`src/rtl/clk_freq_meter_module.sv`:
```
// clk_freq_meter_module: counts rising edges of an async signal per gate window and measures its period.
`timescale 1ns/1ps
module clk_freq_meter_module #(
  parameter int unsigned P_GATE_CNT    = 1000,
  parameter int          P_COUNT_WIDTH = 16
) (
  input  logic                     i_sysclk,
  input  logic                     i_sysrst,
  input  logic                     i_en,
  input  logic                     i_signal,
  output logic [P_COUNT_WIDTH-1:0] o_edge_cnt,
  output logic                     o_valid,
  output logic                     o_ovf,
  output logic                     o_no_signal,
  output logic [P_COUNT_WIDTH-1:0] o_period,
  output logic                     o_period_valid
);
  localparam logic [31:0]              GATE_LAST = 32'(P_GATE_CNT - 1);
  localparam logic [P_COUNT_WIDTH-1:0] MAX       = '1;
  localparam logic [P_COUNT_WIDTH-1:0] ONE       = P_COUNT_WIDTH'(1);
  (* ASYNC_REG = "TRUE" *) logic r_s1;
  (* ASYNC_REG = "TRUE" *) logic r_s2;
  logic                     r_s3;
  logic [31:0]              r_gate;
  logic [P_COUNT_WIDTH-1:0] r_edge;
  logic [P_COUNT_WIDTH-1:0] r_per;
  logic [P_COUNT_WIDTH-1:0] edge_nxt;
  logic                     r_sat;
  logic                     sat_nxt;
  logic                     r_armed;
  logic                     w_pos;
  logic                     w_close;
  always_comb begin
    w_pos    = r_s2 & ~r_s3;
    w_close  = i_en && (r_gate == GATE_LAST);
    edge_nxt = (w_pos && r_edge != MAX) ? r_edge + ONE : r_edge;
    sat_nxt  = r_sat | (w_pos && r_edge == MAX);
  end
  // synchronizer free-runs so a level already present at enable is never seen as an edge
  always_ff @(posedge i_sysclk or posedge i_sysrst)
    if (i_sysrst) {r_s1, r_s2, r_s3} <= '0;
    else          {r_s1, r_s2, r_s3} <= {i_signal, r_s1, r_s2};
  always_ff @(posedge i_sysclk or posedge i_sysrst)
    if (i_sysrst) begin
      r_gate         <= '0;
      r_edge         <= '0;
      r_sat          <= 1'b0;
      r_per          <= '0;
      r_armed        <= 1'b0;
      o_edge_cnt     <= '0;
      o_valid        <= 1'b0;
      o_ovf          <= 1'b0;
      o_no_signal    <= 1'b0;
      o_period       <= '0;
      o_period_valid <= 1'b0;
    end else if (!i_en) begin
      r_gate         <= '0;
      r_edge         <= '0;
      r_sat          <= 1'b0;
      r_per          <= '0;
      r_armed        <= 1'b0;
      o_valid        <= 1'b0;
      o_period_valid <= 1'b0;
    end else begin
      r_gate         <= w_close ? '0 : r_gate + 32'd1;
      r_edge         <= w_close ? '0 : edge_nxt;
      r_sat          <= w_close ? 1'b0 : sat_nxt;
      o_valid        <= w_close;
      if (w_close) begin
        o_edge_cnt  <= edge_nxt;
        o_ovf       <= sat_nxt;
        o_no_signal <= (edge_nxt == '0);
      end
      r_per          <= w_pos ? ONE : (r_per == MAX ? r_per : r_per + ONE);
      r_armed        <= r_armed | w_pos;
      o_period_valid <= w_pos & r_armed;
      if (w_pos && r_armed) o_period <= r_per;
    end
endmodule

```
`config.mk`:
```
export PLATFORM = ihp-sg13g2
export DESIGN_NAME = clk_freq_meter_module
export DESIGN_NICKNAME = d
export VERILOG_FILES = /design/src/rtl/clk_freq_meter_module.sv
export SDC_FILE = /design/constraint.sdc
export NUM_CORES = 1
export LEC_CHECK = 0
export ABC_AREA = 1
export BUFFER_PORTS_ARGS = -buffer_cell sg13g2_buf_2
export CAP_MARGIN = 20
export CELL_PAD_IN_SITES_DETAIL_PLACEMENT = 1
export CELL_PAD_IN_SITES_GLOBAL_PLACEMENT = 2
export CORE_ASPECT_RATIO = 0.75
export CORE_MARGIN = 20
export CORE_UTILIZATION = 30
export CTS_BUF_LIST = sg13g2_buf_4 sg13g2_buf_8 sg13g2_buf_16
export CTS_CLUSTER_DIAMETER = 120
export DETAILED_ROUTE_END_ITERATION = 7
export MAX_ROUTING_LAYER = Metal4
export PLACE_DENSITY = 0.77
export SLEW_MARGIN = 20
export SYNTH_ARGS = -nofsm -noshare
export SYNTH_HDL_FRONTEND = slang
export SYNTH_SLANG_ARGS = --single-unit
```
`constraint.sdc`:
```
create_clock -name i_sysclk -period 2.4 [get_ports i_sysclk]
set_input_delay 0.48 -clock i_sysclk [delete_from_list [all_inputs] [get_ports i_sysclk]]
set_output_delay 0.48 -clock i_sysclk [all_outputs]
set_load 0.05 [all_outputs]
```
# [After elaboration in Yosys (flattened, before gate mapping)]
# Index checks and enable logic that the tools add are counted.
[classes] n_bitwise=5 reduce_logical=7 n_addsub=3 eq_ne=5 muxes=13
[op_table] operator="$mux 16" count=6
[op_table] operator="$mux 32" count=2
[op_table] operator="$add 16x1->16 const B" count=2
[op_table] operator="$add 32x1->32 const B" count=1
[op_table] operator="$eq 16x16->1 const B" count=2
[op_table] operator="$eq 32x10->1 const B" count=1
[op_table] operator="$logic_not 16->1" count=1
[op_table] operator="$ne 16x16->1 const B" count=1
[op_table] operator="$mux 1" count=5
[op_table] operator="$logic_and 1x1->1" count=4
[op_table] operator="$reduce_and 2->1" count=2
[op_table] operator="$ne 3x3->1 const B" count=1
[op_table] operator="$and 1x1->1" count=2
[op_table] operator="$or 1x1->1" count=2
[op_table] operator="$not 1->1" count=1
[word_totals] output_inout_bits=36 input_bits=4 reg_bits=105 elab_cells=47

# [Logic depth before layout (Yosys ltp)]
# Gate-level depths: netlist of the first run.
[depth] word_depth=6 mapped_depth=17 depth_no_buf=17

# [Worst setup path after synthesis of the first run]
# Ideal clock, no wire load.
[synth_timing] kind="reg2reg" start="register r_gate[0]" end="register r_gate[31]" setup_ns=0.119 t_required_ns=2.281 stages_incl_launch_ff=14 path_slack_ns=0.444 period_less_slack_ns=1.956 arrival_ns=1.837 path_buffers=0 cell_sequence="dfrbpq_1 > nand2_2 > nor3_2 > nand4_1 > nor3_2 > nand4_1 > nor3_2 > nand4_1 > nor3_2 > nand3_1 > nor3_2 > nand2_2 > nand2_2 > nor2b_2"
[synth_via] elab_chain_len=4 word_cells_on_any_way=5 cone_classes="add/sub (1); eq/ne (1); mux (2); reduce/logical (1)"
[synth_rtl] element="from (decl)" line="24" source="logic [31:0] r_gate;"
[synth_rtl] element="from (signal assigned)" line="65" source="r_gate <= w_close ? '0 : r_gate + 32'd1;"
[synth_rtl] element="parallel branches: the longest is 2 deep, another holds $add 32x1->32"
[synth_rtl] element="$mux 32 (*)" line="65"
[synth_rtl] element="$mux 32 (*)" line="56" source="end else if (!i_en) begin"
# Mark *: on every way between the ends.
# A chain may end at the register's enable or synchronous reset.

# [Worst setup path after layout of the first run]
[layout_timing] start="register r_gate[0]" end="register r_gate[29]"
# Same word-level chain as after synthesis.

==> out/qor.yml, run 1 <==
timing:
  setup_violations: 0
  drv_slew: 0
  finalCriticalPeriod_ns: 2.207
  slew-limit-headroom: 0.8442
  fin_skew_ns: 0.01424
  worst_pin_slew_ns: 0.3907
  max_clock_freq_mhz: 453.1
  hold_violations: 0
  setup_tns_ns: 0
  finalCritPeriodShare: 0.9196
  drv_fanout: 1
setup_path:
  crit_chain: "nand2_2, nor3_2, nand4_1, nor3_2, nand4_1, nor3_2, nand4_1, nor3_2, nand3_1, buf_2, nor4_1, nor2_1, nor2_1"
  cp_slowest_cell: "dfrbpq_1"
  path_max_fanout: 4
  worstSetupStartpointType: "flip-flop"
  critPathMaxStageDelay_ns: 0.21
  path_class: "reg -> reg"
  cp-end-kind: "flip-flop"
  crit_arrival_ns: 2.39
  cpMostUsedCell: "nor3_2"
  crit_required_ns: 2.58
clock_tree:
  clkTransAtPathRegs_ns: 0.03
  cts_buffer_depth: 2
  cts-root-buf: "buf_8"
  htreeDepth: 4
  cts_tree: "done"
  cts_inserted_buffers: 17
  cts_sinks: 105
  clk_latency_ns: 0.30
  hold_buffers: 0
hold_path:
  hold_class: "reg -> reg"
synthesis:
  syn_avg_cell_area_um2: 17.07
  synth_area_mm2: 0.008346
  synthCells: 489
  ys_seq_area_frac: 0.6163
  synth_nets: 493
  ys_ff_latch: 105
  synth.distinct_cells: 22
  yosys_warnings: 1
route:
  ant_nets: 0
  route.detailed.vias_per_inst: 5.943
  wl_per_cell_um: 25.36
  dr_total_vias: 3447
  drt_iter0_drc: 133
  drc: 0
  wl_metal4_um: 36
  wl_metal2_um: 7573
  wirelength_um: 14710
  metal3_length_um: 7099
  firstDrtPassIters: 4
grt:
  grt_pass1_wl_um: 23990
  globalRouteOverflowTotal: 0
  grt_max_degree: 17
  grt_antenna_before_repair: 0
  first_global_vias: 3853
  gr-usage-all-layers: 0.06619
cells_and_area:
  nNetsFinal: 579
  n_antenna_cell: 0
  most-common-layout-cells: "dfrbpq_1, nor2_1, inv_1"
  area_delta_synth_final_pct: 16.46
  layout-drive-gt1-share: 0.1241
  final_common_cell: "dfrbpq_1"
  fillers: 1866
  fin_area_mm2: 0.009720
outcome:
  outcome: "finished, violations left"
  violations: "fanout limit"
floorplanning:
  core_area_mm2: 0.02685
  rows: 37
  start_util: 0.3108
  fp.dieH_um: 184.5
  die-area_mm2: 0.04290
  die_x_um: 232.6
  io_pins: 40
  nWellTaps: 0
pwr:
  power.leakage_nw: 1073
  p_per_area_mw_per_mm2: 431.8
  peakVddDrop_uv: 7882
place:
  hpwl_um: 11420
  io_buffers: 39
  postPlaceCellArea_mm2: 0.008898
  gp_congestion: 0.6217
run:
  max_cap_viol_count: 0
[cell type report]
cell class,count,area (um^2),share of cell area
sequential,105,5144,0.5292
clock buffer,17,749.3,0.07710
inverter,71,388.3,0.03995
multi-input combinational,303,2762,0.2841
clock inverter,7,38.10,0.003920
timing repair buffer,77,638.7,0.06571
[report_power, final]
group / total, mW / internal (mW) / switching, mW
Sequential: 2.46 / 2.44 / 0.0204
Clock: 1.52 / 1.01 / 0.515
Combinational: 0.217 / 0.0564 / 0.161
[synth_stat cells]
cell      instances  area (um^2)
nand3_1           6        54.43
a21oi_1          24        217.7
nand2b_1          4        36.29
o21ai_1          32        290.3
nor4_1           10        108.9
nor4_2            1        21.77
nor2_1           83        602.4
dfrbpq_1        105         5144
xor2_1            1        14.52
buf_1            10        72.58
nor2b_2           1        12.70
mux2_1            6        108.9
xnor2_1          12        174.2
nor2b_1           5        45.36
nand4_1          12        130.6
nor3_1           46        417.3
nand2_2           3        32.66
nand2_1          45        326.6
nor3_2            5        81.65
inv_1            71        386.5
and3_1            1        12.70
and2_1            6        54.43
[registers in the layout (all words and copies together) (netlist names)]
name,flops
o_edge_cnt,16
o_no_signal,1
o_ovf,1
o_period,16
o_period_valid,1
o_valid,1
r_armed,1
r_edge,16
r_gate,32
r_per,16
r_s1,1
r_s2,1
r_s3,1
r_sat,1
[routing by layer]
layer | vias up | track usage | part of all wire
Metal1 | 1853 | - | -
Metal2 | 1588 | 0.1098 | 0.51
Metal3 | 6 | 0.08347 | 0.48
Metal4 | 0 | 0 | 0.0024
Metal5 | - | - | 0
[worst paths after layout]
kind	startpoint	endpoint	slack [ns]	depth (start not counted)
max	r_gate[0]$_DFF_PP0_	r_gate[29]$_DFF_PP0_	0.19	13
min	r_s2$_DFF_PP0_	r_s3$_DFF_PP0_	0.20	0
max reg2reg	r_gate[0]$_DFF_PP0_	r_gate[29]$_DFF_PP0_	0.19	13
min reg2reg	r_s2$_DFF_PP0_	r_s3$_DFF_PP0_	0.20	0
max in group asynchronous	i_sysrst	o_no_signal$_DFFE_PP0P_	1.40	4
min in group asynchronous	i_sysrst	o_period[1]$_DFFE_PP0P_	0.45	2
[cell families after synthesis]
family / synth area share
DFF: 0.6163
and+or+nand+nor: 0.2322
muxes: 0.01304
xor gates and xnor gates: 0.02261
AOI/OAI and AO/OA: 0.06087
buffers and inverters: 0.05500
[stage by stage]
stage	worst slack (ns)	hold slack [ns]	power, mW	util	cells
floorplan	0.4438	0.1836	2.623	-	489
global placement	0.2717	0.1962	2.698	0.3314	554
detailed placement	0.1218	0.1967	2.701	0.3314	554
CTS	0.1223	0.2109	4.230	0.3607	578
global route	-0.01285	0.2176	4.315	0.3620	580
finish	0.1930	0.2035	4.197	0.3620	580
[critical path, delay by kind of cell (launching register included)]
kind / cells / cell delay, ns
AND/OR/NAND/NOR: 12 / 1.76
flip-flops: 1 / 0.21
buffers and inverters: 1 / 0.12
[what timing repair did]
action / in CTS / in global routing
gates resized for setup: 0 / 3
setup buffers: 0 / 2
setup endpoints to repair: 0 / 15
(Power assumes the default switching activity.)
==> run 2, diff against run 1 <==
--- a/config.mk
+++ b/config.mk
@@ -8,8 +8,6 @@
 export ABC_AREA = 1
 export BUFFER_PORTS_ARGS = -buffer_cell sg13g2_buf_2
 export CAP_MARGIN = 20
-export CELL_PAD_IN_SITES_DETAIL_PLACEMENT = 1
-export CELL_PAD_IN_SITES_GLOBAL_PLACEMENT = 2
 export CORE_ASPECT_RATIO = 0.75
 export CORE_MARGIN = 20
 export CORE_UTILIZATION = 30
@@ -17,7 +15,7 @@
 export CTS_CLUSTER_DIAMETER = 120
 export DETAILED_ROUTE_END_ITERATION = 7
 export MAX_ROUTING_LAYER = Metal4
-export PLACE_DENSITY = 0.77
+export PLACE_DENSITY = 0.59
 export SLEW_MARGIN = 20
 export SYNTH_ARGS = -nofsm -noshare
 export SYNTH_HDL_FRONTEND = slang
==> out/qor.yml, run 2 (synthesized netlist as in run 1, its figures left out) <==
run:
  max_cap_viol_count: 0  # unchanged
clock_tree:
  cts_tree: "done"
  cts_buffer_depth: 2  # unchanged
  hold_buffers: 0  # unchanged
  cts_sinks: 105  # unchanged
  htreeDepth: 4  # unchanged
  clkTransAtPathRegs_ns: 0.03  # about the same
  cts_inserted_buffers: 17  # unchanged
  cts-root-buf: "buf_8"
  clk_latency_ns: 0.30  # about the same
timing:
  hold_ws_ns: 0.1962  # -0.007259 ns
  max_clock_freq_mhz: 469.6  # +3.6%
  fin_skew_ns: 0.007689  # -0.006548 ns
  worst_pin_slew_ns: 0.2503  # -0.1404 ns
  slew-limit-headroom: 0.9002  # +0.05601
  setup_tns_ns: 0  # unchanged
  setup_violations: 0  # unchanged
  drv_slew: 0  # unchanged
  rsz0062_at_grt: "false"
  finalCritPeriodShare: 0.8873  # -0.03225
  finalCriticalPeriod_ns: 2.130  # -0.07741 ns
  hold_violations: 0  # unchanged
  drv_fanout: 1  # unchanged
pwr:
  p_per_area_mw_per_mm2: 430.9  # -0.21%
  power.leakage_nw: 1119  # +4.3%
  peakVddDrop_uv: 4399  # -44%
setup_path:
  crit_required_ns: 2.59  # about the same
  cp-end-kind: "flip-flop"
  worstSetupStartpointType: "flip-flop"
  path_max_fanout: 5  # +1
  path_class: "reg -> reg"
  cpMostUsedCell: "nor3_2"
  crit_arrival_ns: 2.32  # -0.07 ns
  critPathMaxStageDelay_ns: 0.20  # about the same
  crit_chain: "nand2_2, nor3_2, nand4_1, nor3_2, nand4_1, nor3_2, nand4_1, nor3_2, nand3_1, buf_4, nor3_2, nand3_1, nand2_1, nor2b_2"
  cp_slowest_cell: "dfrbpq_1"
cells_and_area:
  final_core_util: 0.3615  # -0.0004730
  fillers: 1711  # -8.3%
  nNetsFinal: 578  # -0.17%
  most-common-layout-cells: "dfrbpq_1, nor2_1, inv_1"
  final_common_cell: "dfrbpq_1"
  largest_reg_flops: 32  # unchanged
  fin_area_mm2: 0.009707  # -0.13%
  area_delta_synth_final_pct: 16.30
  final_cells: 579  # -0.17%
  max_flop_register: "r_gate"
  n_antenna_cell: 0  # unchanged
  layout-drive-gt1-share: 0.1244  # +0.0002144
floorplanning:
  start_util: 0.3108  # unchanged
  core_area_mm2: 0.02685  # unchanged
  rows: 37  # unchanged
  io_pins: 40  # unchanged
  fp.dieH_um: 184.5  # unchanged
  nWellTaps: 0  # unchanged
  die-area_mm2: 0.04290  # unchanged
  die_x_um: 232.6  # unchanged
route:
  drc: 0  # unchanged
  drt_iter0_drc: 81  # -39%
  wirelength_um: 13630  # -7.3%
  firstDrtPassIters: 4  # unchanged
  dr_total_vias: 3439  # -0.23%
  route.detailed.vias_per_inst: 5.940  # about the same
  ant_nets: 0  # unchanged
  wl_per_cell_um: 23.54  # -7.2%
grt:
  grt_antenna_before_repair: 0  # unchanged
  gr-usage-all-layers: 0.06296  # -0.003223
  grt_max_degree: 17  # unchanged
  grt_pass1_wl_um: 22670  # -5.5%
  globalRouteOverflowTotal: 0  # unchanged
  first_global_vias: 3762  # -2.4%
outcome:
  violations: "fanout limit"
  outcome: "finished, violations left"
place:
  place_inst: 554  # unchanged
  io_buffers: 39  # unchanged
  gp_congestion: 0.6015  # -3.2%
  postPlaceCellArea_mm2: 0.008894  # about the same
  hpwl_um: 10460  # -8.4%
hold_path:
  hold_class: "reg -> reg"
## run 2: cell count changes in the layout (fill, tap and decap cells not counted), sizes merged
cell | before | now
buf | 94 | 93
## run 2: stage by stage
stage	worst slack (ns)	total power [mW]
after floorplan	0.4438	2.623
after global placement	0.2963	2.697
after detailed placement	0.2027	2.699
after CTS	0.1962	4.215
after global routing	0.02921	4.298
final	0.2704	4.183
## run 2: final timing paths
| path | start | endpoint | slack, ns | cells past startpoint |
|---|---|---|---|---|
| hold / removal | r_s1$_DFF_PP0_ | r_s2$_DFF_PP0_ | 0.20 | 0 |
| hold reg to reg | r_s1$_DFF_PP0_ | r_s2$_DFF_PP0_ | 0.20 | 0 |
| setup / recovery | r_gate[0]$_DFF_PP0_ | r_gate[31]$_DFF_PP0_ | 0.27 | 14 |
| min in group asynchronous | i_sysrst | o_edge_cnt[6]$_DFFE_PP0P_ | 0.46 | 2 |
| setup reg to reg | r_gate[0]$_DFF_PP0_ | r_gate[31]$_DFF_PP0_ | 0.27 | 14 |
| max in group asynchronous | i_sysrst | o_period[2]$_DFFE_PP0P_ | 1.28 | 5 |
## run 2: routing by layer
layer / routed length [um] / up-vias / GRT usage
Metal4: 202 / 0 / 0
Metal5: 0 / - / -
Metal3: 6652 / 16 / 0.08109
Metal1: - / 1856 / -
Metal2: 6773 / 1567 / 0.1023
## run 2: final cells by class
class / count / area [um^2] / area share
inverter: 71 / 388.3 / 0.04000
multi-input combinational: 303 / 2754 / 0.2837
clock inverter: 7 / 38.10 / 0.003925
timing repair buffer: 76 / 633.2 / 0.06523
sequential: 105 / 5144 / 0.5299
clock buffer: 17 / 749.3 / 0.07720
## run 2: report_power, final
part | switching [mW] | total [mW] | internal [mW]
Clock | 0.503 | 1.51 | 1.01
Sequential | 0.0194 | 2.46 | 2.44
Combinational | 0.159 | 0.216 | 0.0567
Total | 0.682 | 4.18 | 3.50
## run 2: critical path, delay by kind of cell (launching register included)
family                 cells  cell delay [ns]
buffers and inverters      1             0.10
and+or+nand+nor           13             1.74
DFF                        1             0.20
## run 2: timing repair
item / 4_1_cts / 5_1_grt
setup buffers: 0 / 1
setup endpoints to repair: 0 / 14
resized for setup: 0 / 2
==> run 3, diff against run 2 <==
==> constraint.sdc (replaced) <==
create_clock -name i_sysclk -period 1.7 [get_ports i_sysclk]
set_input_delay 0.34 -clock i_sysclk [delete_from_list [all_inputs] [get_ports i_sysclk]]
set_output_delay 0.34 -clock i_sysclk [all_outputs]
set_load 0.05 [all_outputs]
==> out/qor.yml, run 3 (synthesized netlist as in run 1, its figures left out) <==
cells_and_area:
  most-common-layout-cells: "buf_1, dfrbpq_1, inv_1, nor2_1, buf_2"
  seq_area_mm2: 0.005149  # +0.11%
  area_delta_synth_final_pct: 30.61
  nNetsFinal: 701  # +21%
  fillers: 1684  # -1.6%
  final_common_cell: "buf_1"
  largest_reg_flops: 32  # unchanged
  layout-drive-gt1-share: 0.1895  # +0.06511
  n_antenna_cell: 0  # unchanged
  max_flop_register: "r_gate"
  multi_input_area_mm2: 0.002994  # +8.7%
timing:
  drv_fanout: 1  # unchanged
  hold_violations: 0  # unchanged
  hold_ws_ns: 0.1321  # -0.06415 ns
  fin_skew_ns: 0.004830  # -0.002859 ns
  slew-limit-headroom: 0.9019  # +0.001676
  max_clock_freq_mhz: 549.1  # +17%
  drv_slew: 0  # unchanged
  rsz0062_at_grt: "true"
  finalCritPeriodShare: 1.071  # +0.1840
  setup_ws_ns: -0.1212  # -0.3916 ns
  finalCriticalPeriod_ns: 1.821  # -0.3084 ns
  worst_pin_slew_ns: 0.2461  # -0.004202 ns
  setup_violations: 11  # +11
grt:
  gr-usage-all-layers: 0.06387  # +0.0009075
  globalRouteOverflowTotal: 0  # unchanged
  grt_antenna_before_repair: 0  # unchanged
  grt_max_degree: 17  # unchanged
  first_global_vias: 3936  # +4.6%
  grt_pass1_wl_um: 23460  # +3.5%
clock_tree:
  cts_inserted_buffers: 17  # unchanged
  cts_sinks: 105  # unchanged
  cts_buffer_depth: 2  # unchanged
  clk_latency_ns: 0.30  # about the same
  htreeDepth: 4  # unchanged
  cts-root-buf: "buf_8"
  clkTransAtPathRegs_ns: 0.03  # about the same
  cts_tree: "done"
floorplanning:
  core_area_mm2: 0.02685  # unchanged
  die_x_um: 232.6  # unchanged
  die-area_mm2: 0.04290  # unchanged
  start_util: 0.3108  # unchanged
  nWellTaps: 0  # unchanged
  rows: 37  # unchanged
  fp.dieH_um: 184.5  # unchanged
  io_pins: 40  # unchanged
route:
  metal3_length_um: 7056  # +6.1%
  firstDrtPassIters: 4  # unchanged
  wl_per_cell_um: 22.15  # -5.9%
  wl_metal4_um: 437  # +120%
  drt_iter0_drc: 134  # +65%
  wirelength_um: 15550  # +14%
  drc: 0  # unchanged
  ant_nets: 0  # unchanged
  dr_total_vias: 3916  # +14%
  route.detailed.vias_per_inst: 5.578  # -6.1%
  wl_metal2_um: 8055  # +19%
pwr:
  p_per_area_mw_per_mm2: 544.4  # +26%
  peakVddDrop_uv: 9437  # +110%
  power.leakage_nw: 1050  # -6.1%
  p_total_mw: 5.935  # +42%
place:
  hpwl_um: 10760  # +2.9%
  gp_congestion: 0.6253  # +4.0%
  io_buffers: 39  # unchanged
setup_path:
  crit_arrival_ns: 2.00  # -0.32 ns
  crit_required_ns: 1.88  # -0.71 ns
  cp_slowest_cell: "dfrbpq_2"
  path_class: "reg -> reg"
  cp-end-kind: "flip-flop"
  critPathBufInv: 1  # unchanged
  crit_family: "simple AND/OR/NAND/NOR gates"
  crit_chain: "nand2_2, nor3_2, nand4_1, nor3_2, nand4_1, nor3_2, nand4_1, nor3_2, nand3_1, buf_4, nor3_2, nand2_2, nand2_2, nor2b_2"
  path_max_fanout: 4  # -1
  cpMostUsedCell: "nor3_2"
  worstSetupStartpointType: "flip-flop"
  critPathMaxStageDelay_ns: 0.19  # about the same
outcome:
  violations: "fanout limit, setup timing"
  outcome: "finished, violations left"
run:
  max_cap_viol_count: 0  # unchanged
hold_path:
  hold_class: "in -> reg"
run 3: layer usage:
layer / vias up / global-route usage / share of wire
Metal3: 66 / 0.07840 / 0.45
Metal1: 2111 / - / -
Metal5: - / - / 0
Metal2: 1739 / 0.1088 / 0.52
Metal4: 0 / 0 / 0.028
run 3: repair_timing:
action | in CTS | in global routing
resized for setup | 9 | 42
setup buffers | 18 | 60
hold buffers | 0 | 0
pin swaps | 2 | 13
setup endpoints to repair | 15 | 31
run 3: report_power, final:
| part | internal [mW] | switching [mW] |
|---|---|---|
| registers | 3.44 | 0.0272 |
| logic | 0.0937 | 0.235 |
| clock network | 1.42 | 0.716 |
run 3: worst register-to-register path, stage delays in order, from the launching register on:
cell and delay, ns:
dfrbpq_2 0.19, nand2_2 0.06, nor3_2 0.09, nand4_1 0.16, nor3_2 0.12, nand4_1 0.18, nor3_2 0.12, nand4_1 0.16
nor3_2 0.12, nand3_1 0.10, buf_4 0.11, nor3_2 0.11, nand2_2 0.08, nand2_2 0.04, nor2b_2 0.09
run 3: final timing paths:
path,from,to,slack [ns],cells after the start
min in group asynchronous,i_sysrst,o_edge_cnt[5]$_DFFE_PP0P_,0.31,2
max in group asynchronous,i_sysrst,r_gate[0]$_DFF_PP0_,0.86,4
min reg2reg,r_s1$_DFF_PP0_,r_s2$_DFF_PP0_,0.20,0
max reg2reg,r_gate[0]$_DFF_PP0_,r_gate[31]$_DFF_PP0_,-0.12,14
max,r_gate[0]$_DFF_PP0_,r_gate[31]$_DFF_PP0_,-0.12,14
min,i_signal,r_s1$_DFF_PP0_,0.13,1
run 3: through the flow:
stage,util,setup TNS [ns],setup WS (ns),cell area (um^2),std cells
finish,0.4059,-0.7876,-0.1212,10900,702
detailed placement,0.3485,-1.075,-0.1714,9359,609
global placement,0.3485,-0.2479,-0.07577,9359,609
CTS,0.3845,-0.3087,-0.07830,10330,651
global route,0.4059,-2.952,-0.2989,10900,702
floorplan,-,-1.301,-0.2457,8377,489
run 3: final cells by class:
cell class | instances | area share
clock buffers | 17 | 0.06874
clock inverters | 7 | 0.003495
inverters | 71 | 0.03678
multi-input cells | 303 | 0.2746
flip-flops and latches | 105 | 0.4724
repair buffers | 199 | 0.1440
